## config.mk

```make
export PLATFORM = asap7
export DESIGN_NAME = fft_frame_tx
export DESIGN_NICKNAME = d
export VERILOG_FILES = /design/src/rtl/constants_uart.sv /design/src/rtl/fft_frame_tx.sv
export SDC_FILE = /design/constraint.sdc
export NUM_CORES = 1
export LEC_CHECK = 0
export BUFFER_PORTS_ARGS = -buffer_cell BUFx3_ASAP7_75t_R
export CORE_MARGIN = 1
export CORE_UTILIZATION = 40
export CORNER = BC
export CTS_BUF_LIST = BUFx8_ASAP7_75t_R
export CTS_CLUSTER_DIAMETER = 25
export CTS_CLUSTER_SIZE = 30
export DETAILED_ROUTE_END_ITERATION = 6
export PLACE_DENSITY_LB_ADDON = 0.1
export RECOVER_POWER = 100
export SLEW_MARGIN = 10
export SYNTH_ARGS = -nofsm -noshare
export SYNTH_HDL_FRONTEND = slang
export SYNTH_SLANG_ARGS = --single-unit
```

## constraint.sdc

```tcl
# times in ps, capacitances in fF
create_clock -name clk -period 270 [get_ports clk]
set_input_delay 27 -clock clk [delete_from_list [all_inputs] [get_ports clk]]
set_output_delay 27 -clock clk [all_outputs]
set_load 10 [all_outputs]
```

## src/rtl/constants_uart.sv

```systemverilog
// Shared framing constants for the FFT UART link (transmit and receive controllers).
// Holds the frame delimiters, frame-size codes, the transmit state encoding and
// the coefficient pair payload type.
// Optional build macro: FRAME_CHECKSUM_EN adds the CHK state to the encoding.
package constants_uart;

    localparam logic [7:0] START_BYTE   = 8'hAA;
    localparam logic [7:0] STOP_BYTE    = 8'h55;

    localparam logic [1:0] SELECT_FFT8  = 2'b00;
    localparam logic [1:0] SELECT_FFT16 = 2'b01;
    localparam logic [1:0] SELECT_FFT32 = 2'b10;

    // Fixed encodings so both link ends agree on state values.
    typedef enum logic [3:0] {
        ST_IDLE   = 4'd0,
        ST_START  = 4'd1,
        ST_SELECT = 4'd2,
        ST_LOAD   = 4'd3,
        ST_R_HI   = 4'd4,
        ST_R_LO   = 4'd5,
        ST_I_HI   = 4'd6,
        ST_I_LO   = 4'd7,
`ifdef FRAME_CHECKSUM_EN
        ST_CHK    = 4'd8,
`endif
        ST_STOP   = 4'd9,
        ST_DONE   = 4'd10
    } tx_state_e;

    // One Q8.8 complex coefficient.
    typedef struct packed {
        logic [15:0] re;
        logic [15:0] im;
    } coeff_pair_t;

    // Samples per frame for a size code; 0 marks an unsupported code.
    function automatic int unsigned frame_len(input logic [1:0] code);
        case (code)
            SELECT_FFT8:  frame_len = 8;
            SELECT_FFT16: frame_len = 16;
            SELECT_FFT32: frame_len = 32;
            default:      frame_len = 0;
        endcase
    endfunction

endpackage

```

## src/rtl/fft_frame_tx.sv

```systemverilog
// fft_frame_tx: serialises one FFT coefficient frame into bytes for a UART
// byte transmitter: START, select code, N x {R_hi, R_lo, I_hi, I_lo}, [CHK], STOP.
// Ports:
//   clk, rst            clock, async active-low reset
//   start_i, fft_select_i  frame request and size code (latched at start)
//   coeff_valid_i, coeff_R_i, coeff_I_i, coeff_ready_o  coefficient pair handshake
//   byte_o, byte_valid_o, byte_ready_i                   byte stream handshake
//   busy_o, done_o, err_o                                 status
// Optional build macro: FRAME_CHECKSUM_EN inserts an XOR checksum byte before STOP.
module fft_frame_tx
    import constants_uart::*;
#(
    parameter int unsigned MAX_POINTS = 32
) (
    input  logic        clk,
    input  logic        rst,
    input  logic        start_i,
    input  logic [1:0]  fft_select_i,
    input  logic        coeff_valid_i,
    input  logic [15:0] coeff_R_i,
    input  logic [15:0] coeff_I_i,
    output logic        coeff_ready_o,
    output logic [7:0]  byte_o,
    output logic        byte_valid_o,
    input  logic        byte_ready_i,
    output logic        busy_o,
    output logic        done_o,
    output logic        err_o
);

    localparam int unsigned CNT_W = $clog2(MAX_POINTS) + 1;

    tx_state_e        state_q, state_d;
    logic [CNT_W-1:0] cnt_q, cnt_d;
    logic [CNT_W-1:0] len_q, len_d;
    logic [1:0]       sel_q, sel_d;
    coeff_pair_t      pair_q, pair_d;
`ifdef FRAME_CHECKSUM_EN
    logic [7:0]       chk_q, chk_d;
`endif
    logic [7:0]       byte_q, byte_d;
    logic             byte_valid_q, byte_valid_d;
    logic             coeff_ready_q, coeff_ready_d;
    logic             busy_q, busy_d;
    logic             done_q, done_d;
    logic             err_q, err_d;

    logic             byte_acc;
    logic             start_ok;

    assign byte_acc = byte_valid_q && byte_ready_i;
    assign start_ok = (frame_len(fft_select_i) != 0) && (frame_len(fft_select_i) <= MAX_POINTS);

    // Next state, datapath and next registered outputs.
    always_comb begin
        state_d = state_q;
        cnt_d   = cnt_q;
        len_d   = len_q;
        sel_d   = sel_q;
        pair_d  = pair_q;
        err_d   = 1'b0;
`ifdef FRAME_CHECKSUM_EN
        chk_d   = chk_q;
        if (byte_acc && (state_q inside {ST_SELECT, ST_R_HI, ST_R_LO, ST_I_HI, ST_I_LO})) begin
            chk_d = chk_q ^ byte_q;
        end
`endif
        case (state_q)
            ST_IDLE: begin
                if (start_i) begin
                    if (start_ok) begin
                        state_d = ST_START;
                        sel_d   = fft_select_i;
                        len_d   = CNT_W'(frame_len(fft_select_i));
                        cnt_d   = '0;
`ifdef FRAME_CHECKSUM_EN
                        chk_d   = 8'h00;
`endif
                    end else begin
                        err_d = 1'b1;
                    end
                end
            end
            ST_START:  if (byte_acc) state_d = ST_SELECT;
            ST_SELECT: if (byte_acc) state_d = ST_LOAD;
            ST_LOAD: begin
                if (coeff_valid_i && coeff_ready_q) begin
                    pair_d  = '{re: coeff_R_i, im: coeff_I_i};
                    state_d = ST_R_HI;
                end
            end
            ST_R_HI:   if (byte_acc) state_d = ST_R_LO;
            ST_R_LO:   if (byte_acc) state_d = ST_I_HI;
            ST_I_HI:   if (byte_acc) state_d = ST_I_LO;
            ST_I_LO: begin
                if (byte_acc) begin
                    cnt_d = cnt_q + CNT_W'(1);
                    if (cnt_d == len_q) begin
`ifdef FRAME_CHECKSUM_EN
                        state_d = ST_CHK;
`else
                        state_d = ST_STOP;
`endif
                    end else begin
                        state_d = ST_LOAD;
                    end
                end
            end
`ifdef FRAME_CHECKSUM_EN
            ST_CHK:    if (byte_acc) state_d = ST_STOP;
`endif
            ST_STOP:   if (byte_acc) state_d = ST_DONE;
            ST_DONE:   state_d = ST_IDLE;
            default:   state_d = ST_IDLE;
        endcase

        // Outputs follow the state being entered, so they are registered yet
        // aligned with it; a stalled byte keeps identical inputs and stays stable.
        byte_d       = 8'h00;
        byte_valid_d = 1'b1;
        case (state_d)
            ST_START:  byte_d = START_BYTE;
            ST_SELECT: byte_d = {6'b0, sel_d};
            ST_R_HI:   byte_d = pair_d.re[15:8];
            ST_R_LO:   byte_d = pair_d.re[7:0];
            ST_I_HI:   byte_d = pair_d.im[15:8];
            ST_I_LO:   byte_d = pair_d.im[7:0];
`ifdef FRAME_CHECKSUM_EN
            ST_CHK:    byte_d = chk_d;
`endif
            ST_STOP:   byte_d = STOP_BYTE;
            default:   byte_valid_d = 1'b0;
        endcase
        coeff_ready_d = (state_d == ST_LOAD);
        busy_d        = (state_d != ST_IDLE);
        done_d        = (state_d == ST_DONE);
    end

    // State and output registers.
    always_ff @(posedge clk or negedge rst) begin
        if (!rst) begin
            state_q       <= ST_IDLE;
            cnt_q         <= '0;
            len_q         <= '0;
            sel_q         <= 2'b00;
            pair_q        <= '0;
`ifdef FRAME_CHECKSUM_EN
            chk_q         <= 8'h00;
`endif
            byte_q        <= 8'h00;
            byte_valid_q  <= 1'b0;
            coeff_ready_q <= 1'b0;
            busy_q        <= 1'b0;
            done_q        <= 1'b0;
            err_q         <= 1'b0;
        end else begin
            state_q       <= state_d;
            cnt_q         <= cnt_d;
            len_q         <= len_d;
            sel_q         <= sel_d;
            pair_q        <= pair_d;
`ifdef FRAME_CHECKSUM_EN
            chk_q         <= chk_d;
`endif
            byte_q        <= byte_d;
            byte_valid_q  <= byte_valid_d;
            coeff_ready_q <= coeff_ready_d;
            busy_q        <= busy_d;
            done_q        <= done_d;
            err_q         <= err_d;
        end
    end

    assign byte_o        = byte_q;
    assign byte_valid_o  = byte_valid_q;
    assign coeff_ready_o = coeff_ready_q;
    assign busy_o        = busy_q;
    assign done_o        = done_q;
    assign err_o         = err_q;

endmodule

```

After elaboration in Yosys (flattened, before gate mapping):

Cells that the tools add are included.

* add/sub/neg operators: 1
* magnitude comparators: 1
* reductions and logical operators: 11
* multiplexer cells: 27
* equality and inequality tests: 23

Operators with widths (number)
* 2-to-1 mux 32 bit: 2
* case mux 8 bit (7 select lines): 1
* 2-to-1 mux 4 bit: 11
* case mux 4 bit (9 select lines): 1
* equality test 4 x 3 -> 1 bit, second input constant: 8
* less-or-equal comparator 32 x 6 -> 1 bit, second input constant: 1
* nonzero test 32 bit: 1
* 2-to-1 mux 6 bit: 3
* case mux 6 bit (3 select lines): 1
* equality test 4 x 2 -> 1 bit, second input constant: 4
* equality test 4 bit, second input constant: 3
* case mux 6 bit (2 select lines): 1
* equality test 4 x 1 -> 1 bit, second input constant: 2
* OR reduction 7 bit: 1
* adder 6 x 1 -> 6 bit, second input constant: 1
* equality test 6 bit: 1
* 2-to-1 mux 2 bit: 3
* != test 2 bit, second input constant: 3
* logical NOT 4 bit: 1
* 2-to-1 mux 1 bit: 4
* AND reduction 4 bit: 1
* nonzero test 4 bit: 1
* logical AND 1 bit: 3
* AND reduction 3 bit: 1
* 4 further kinds: 4

* logic and storage cells: 75
* register bits after elaboration: 63
* output and inout port bits: 13
* input bits: 39

Depth between registers and ports, before layout:

* word-level depth: 10
* mapped depth: 10
* gate-level depth less buffers: 8

Least setup slack after synthesis:

No wires, ideal clock.

* kind: reg-to-reg
* from: reg coeff_ready_q, in the netlist coeff_ready_o
* to: reg byte_q[0], in the netlist byte_o[0]
* arrival time: 242.8 ps
* library setup time: 6.0 ps
* path slack: 21.2 ps
* period minus slack after synthesis: 248.8 ps
* cell stages (with the launch flop): 9
* path buffers: 2
* cell sequence: DFFASRHQNx1 INVx1 AND4x1 NAND2x1 BUFx2 BUFx2 OA211x2 OA21x2 OR4x1

* longest elaborated chain between the ends: 5

RTL lines
* start, declared: line fft_frame_tx.sv:43 `logic coeff_ready_q, coeff_ready_d;`
* start signal, assigned: line fft_frame_tx.sv:167 `coeff_ready_q <= coeff_ready_d;`
* logical AND 1 bit *: line fft_frame_tx.sv:87 `if (coeff_valid_i && coeff_ready_q) begin`
* 2-to-1 mux 4 bit: line fft_frame_tx.sv:87
* case mux 4 bit (9 select lines): line fft_frame_tx.sv:68 `case (state_q)`
* equality test 4 bit (tied with other cells): line fft_frame_tx.sv:121 `case (state_d)`
* case mux 8 bit (7 select lines) *: line fft_frame_tx.sv:121
* via byte_d[0]: line fft_frame_tx.sv:41 `logic [7:0] byte_q, byte_d;`
* end signal, assigned: line fft_frame_tx.sv:165 `byte_q <= byte_d;`
* end, declared: line fft_frame_tx.sv:41

Mark *: on every way through the listed nets, which the timed path passes. The rest lies on a longest branch.
A chain may end at the register's enable or synchronous reset.

Worst setup path in the final report:

* from: reg cnt_q[3]
* to: reg byte_q[4], in the netlist byte_o[4]

* longest elaborated chain between the ends: 7

RTL lines
* start, declared: line fft_frame_tx.sv:34 `logic [CNT_W-1:0] cnt_q, cnt_d;`
* start signal, assigned: line fft_frame_tx.sv:158 `cnt_q <= cnt_d;`
* adder 6 x 1 -> 6 bit *: line fft_frame_tx.sv:97 `cnt_d = cnt_q + CNT_W'(1);`
* equality test 6 bit *: line fft_frame_tx.sv:98 `if (cnt_d == len_q) begin`
* 2-to-1 mux 4 bit *: line fft_frame_tx.sv:98
* 2-to-1 mux 4 bit *: line fft_frame_tx.sv:96 `if (byte_acc) begin`
* case mux 4 bit (9 select lines) *: line fft_frame_tx.sv:68
* equality test 4 bit (tied with other cells): line fft_frame_tx.sv:121
* case mux 8 bit (7 select lines) *: line fft_frame_tx.sv:121
* via byte_d[4]: line fft_frame_tx.sv:41

Marked as above.

==> flow_metrics.env <==
export IMPL_syn_to_final_growth_pct=27.3
export IMPL_grt_pass1_vias=3032
export IMPL_holdPathEnd="pair_q[10]$_DFF_PN0_"
export IMPL_numCtsBuffers=9
export IMPL_n_antenna_cell=0
export IMPL_max_slew_margin_rel_pct=34.5
export IMPL_hold_viol=0
export IMPL_synth_seq_cells=60
export IMPL_rrSetupSlack_ps=8
export IMPL_regToRegEndpoint="byte_o[4]$_DFF_PN0_"
export IMPL_grt_usage_pct=7.04
export IMPL_synth_top_area_share_pct=49.9
export IMPL_start_kind="flop"
export IMPL_cts_clk_slew_worst_paths_ps=12
export IMPL_grt_ovfl_total=0
export IMPL_fin_tns_setup_ps=0
export IMPL_cts_root_buf="BUFx8"
export IMPL_viasPerCell=6.29
export IMPL_drtAntennaViolNets=0
export IMPL_synth_area_um2=45.6
export IMPL_synthDistinctLibCells=30
export IMPL_utilization_pct=51.8
export IMPL_finalCritPeriodShare_pct=97.0
export IMPL_io_buffers=51
export IMPL_vias=3240
export IMPL_min_from="coeff_I_i[10]"
export IMPL_synth_ff_type="DFFASRHQNx1"
export IMPL_grt_max_degree=61
export IMPL_drive_gt1_share_pct=42.6
export IMPL_htreeDepth=3
export IMPL_start_util_pct=40.7
export IMPL_p_per_area_mw_per_mm2=31500
export IMPL_synth_most_common_cell="DFFASRHQNx1"
export IMPL_die_h_um=12.7
export IMPL_ios=52
export IMPL_grt_pass1_wl_um=1450
export IMPL_crit_required_ps=305
export IMPL_skew_ps=3.12
export IMPL_dieArea_um2=161
export IMPL_clock_latency_ps=41
export IMPL_fmax_ghz=3.82
export IMPL_drc=0
export IMPL_path_class="reg2reg"
export IMPL_cp_end_kind="flop"
export IMPL_critPathMaxFanout=17
export IMPL_wl_per_cell_um=1.76
export IMPL_worstPathArrival_ps=297
export IMPL_hold_depth=2
export IMPL_slew_violations=0
export IMPL_cp_slowest_cell="DFFASRHQNx1"
export IMPL_cts_buffer_depth=2
export IMPL_die_w_um=12.7
export IMPL_setup_viol=0
export IMPL_num_rows=39
export IMPL_synth_area_leader_cell="DFFASRHQNx1"
export IMPL_grt_setup_unrepaired="false"
export IMPL_syn_area_per_cell_um2=0.154
export IMPL_wl_um=908
export IMPL_dr_pass1_iters=3
export IMPL_ys_warn_count=1
export IMPL_max_cap_violations=0
export IMPL_path_cells="OR5x1 > XNOR2x1 > OA31x2 > NOR3x2 > BUFx4f > OA211x2 > OA21x2 > OR4x1"
export IMPL_dpl_hpwl_um=640
export IMPL_nets=471
export IMPL_synth_commonest_cells="60 x DFFASRHQNx1, 43 x OA21x2, 40 x NAND2x1, 23 x INVx1, 22 x OA211x2"
export IMPL_worst_pin_slew_ps=209
export IMPL_period_minus_slack_ps=262
export IMPL_hold_class="in2reg"
export IMPL_ys_top_cells_by_area="DFFASRHQNx1 50%, OA21x2 9.6%, NAND2x1 7.7%"
export IMPL_p_leak_nw=30.3
export IMPL_status="finished clean"
export IMPL_drt_iter0_markers=98
export IMPL_reg2reg_depth=8
export IMPL_r2r_start="cnt_q[3]$_DFFE_PN0P_"
export IMPL_cp_slowest_stage_delay_ps=54
export IMPL_vdd_drop_max_v=0.0101
export IMPL_path_buf_inv=1
export IMPL_path_delay_family="simple AND/OR/NAND/NOR gates"
export IMPL_seq_area_frac_synth_pct=49.9
export IMPL_tritoncts="built"
export IMPL_synthArstFlopShare_pct=100
export IMPL_fillerInstances=649
export IMPL_synthCells=296
export IMPL_cts_sinks=60
export IMPL_core_area_um2=112
export IMPL_gp_congestion=0.540
## sequential cells by signal, indices dropped and copies added (netlist names)
| name | cells |
|---|---|
| pair_q | 32 |
| byte_o | 8 |
| cnt_q | 6 |
| state_q | 4 |
| len_q | 3 |
| sel_q | 2 |
| busy_o | 1 |
| byte_valid_o | 1 |
| coeff_ready_o | 1 |
| done_o | 1 |
| err_o | 1 |
## cell usage in the layout (no fill, tap or decap), drive strengths merged, types with 5 or more instances in the layout
master,Yosys,routed
BUF,16,92
DFFASRHQN,60,60
TIEHI,1,60
OA21,43,43
NAND2,40,40
INV,24,30
OA211,22,22
AND3,17,17
OR4,13,13
AND2,9,9
AND4,6,6
NOR2,6,6
AOI21,6,6
OR3,5,5
## kinds of logic after synthesis
kind of cell / Yosys count / synth area share, %
flip-flops: 60 / 49.9
buffers and inverters: 40 / 5.53
AND/OR/NAND/NOR: 105 / 21.5
AO/OA/AOI/OAI: 83 / 20.5
XOR/XNOR: 7 / 2.53
other: 1 / 0.0960
## final cells by class
type	instances	area [um2]	area share, %
sequential	60	22.7	39.2
multi-input combinational	195	20.3	35.0
timing repair buffer	82	6.75	11.6
tie	60	2.62	4.52
tap	78	2.27	3.92
clock buffer	10	1.75	3.02
inverter	24	1.09	1.88
clock inverter	6	0.467	0.804
## how the worst max path moves through the flow
| stage | startpoint | to | slack, ps | cells past startpoint |
|---|---|---|---|---|
| floorplan | coeff_ready_o$_DFF_PN0_ | byte_o[0]$_DFF_PN0_ | 21 | 8 |
| global placement | cnt_q[3]$_DFFE_PN0P_ | byte_o[6]$_DFF_PN0_ | 9 | 8 |
| detailed placement | cnt_q[3]$_DFFE_PN0P_ | byte_o[6]$_DFF_PN0_ | 7 | 8 |
| CTS | cnt_q[3]$_DFFE_PN0P_ | byte_o[6]$_DFF_PN0_ | 5 | 8 |
| global route | cnt_q[3]$_DFFE_PN0P_ | byte_o[4]$_DFF_PN0_ | 2 | 8 |
| finish | cnt_q[3]$_DFFE_PN0P_ | byte_o[4]$_DFF_PN0_ | 8 | 8 |
## report_power, final
group	internal, mW	total [mW]	switching (mW)
logic	0.456	0.913	0.457
registers	0.520	0.595	0.0758
clock network	0.178	0.319	0.141
## worst register-to-register path, delay by kind of cell, from the launching register on
| family | cells | stage delay (ps) |
|---|---|---|
| simple gates | 3 | 88 |
| compound gates | 3 | 76 |
| flops | 1 | 54 |
| buf+inv | 1 | 25 |
| xor+xnor | 1 | 15 |
## metal layers
metal	global-route usage, %	routed length (um)	part of all wire (%)	vias up
M1	-	-	-	1241
M2	15.9	361	40	1839
M3	13.8	461	51	125
M4	2.11	54	5.9	35
M5	2.92	30	3.3	0
M6	0	0	0	0
M7	0	0	0	-
## through the flow
stage / instance area (um2) / setup WS (ps) / power (mW) / std cells / hold WS [ps]
3_5_place_dp: 54.3 / 6.72 / 1.52 / 476 / 37.3
5_1_grt: 58.0 / 2.08 / 1.89 / 515 / -0.113
3_3_place_gp: 54.3 / 9.38 / 1.51 / 476 / 36.8
6_report: 58.0 / 8.03 / 1.83 / 515 / 1.19
2_1_floorplan: 48.2 / 21.2 / 1.40 / 355 / 10.1
4_1_cts: 56.9 / 5.13 / 1.84 / 497 / 0.0638
## timing repair
action,CTS,global route
endpoints found under the setup margin,0,4
gates resized for setup,0,1
hold buffers,5,18
endpoints found under the hold margin,5,18
setup buffers,0,0
(Power assumes the default switching activity.)
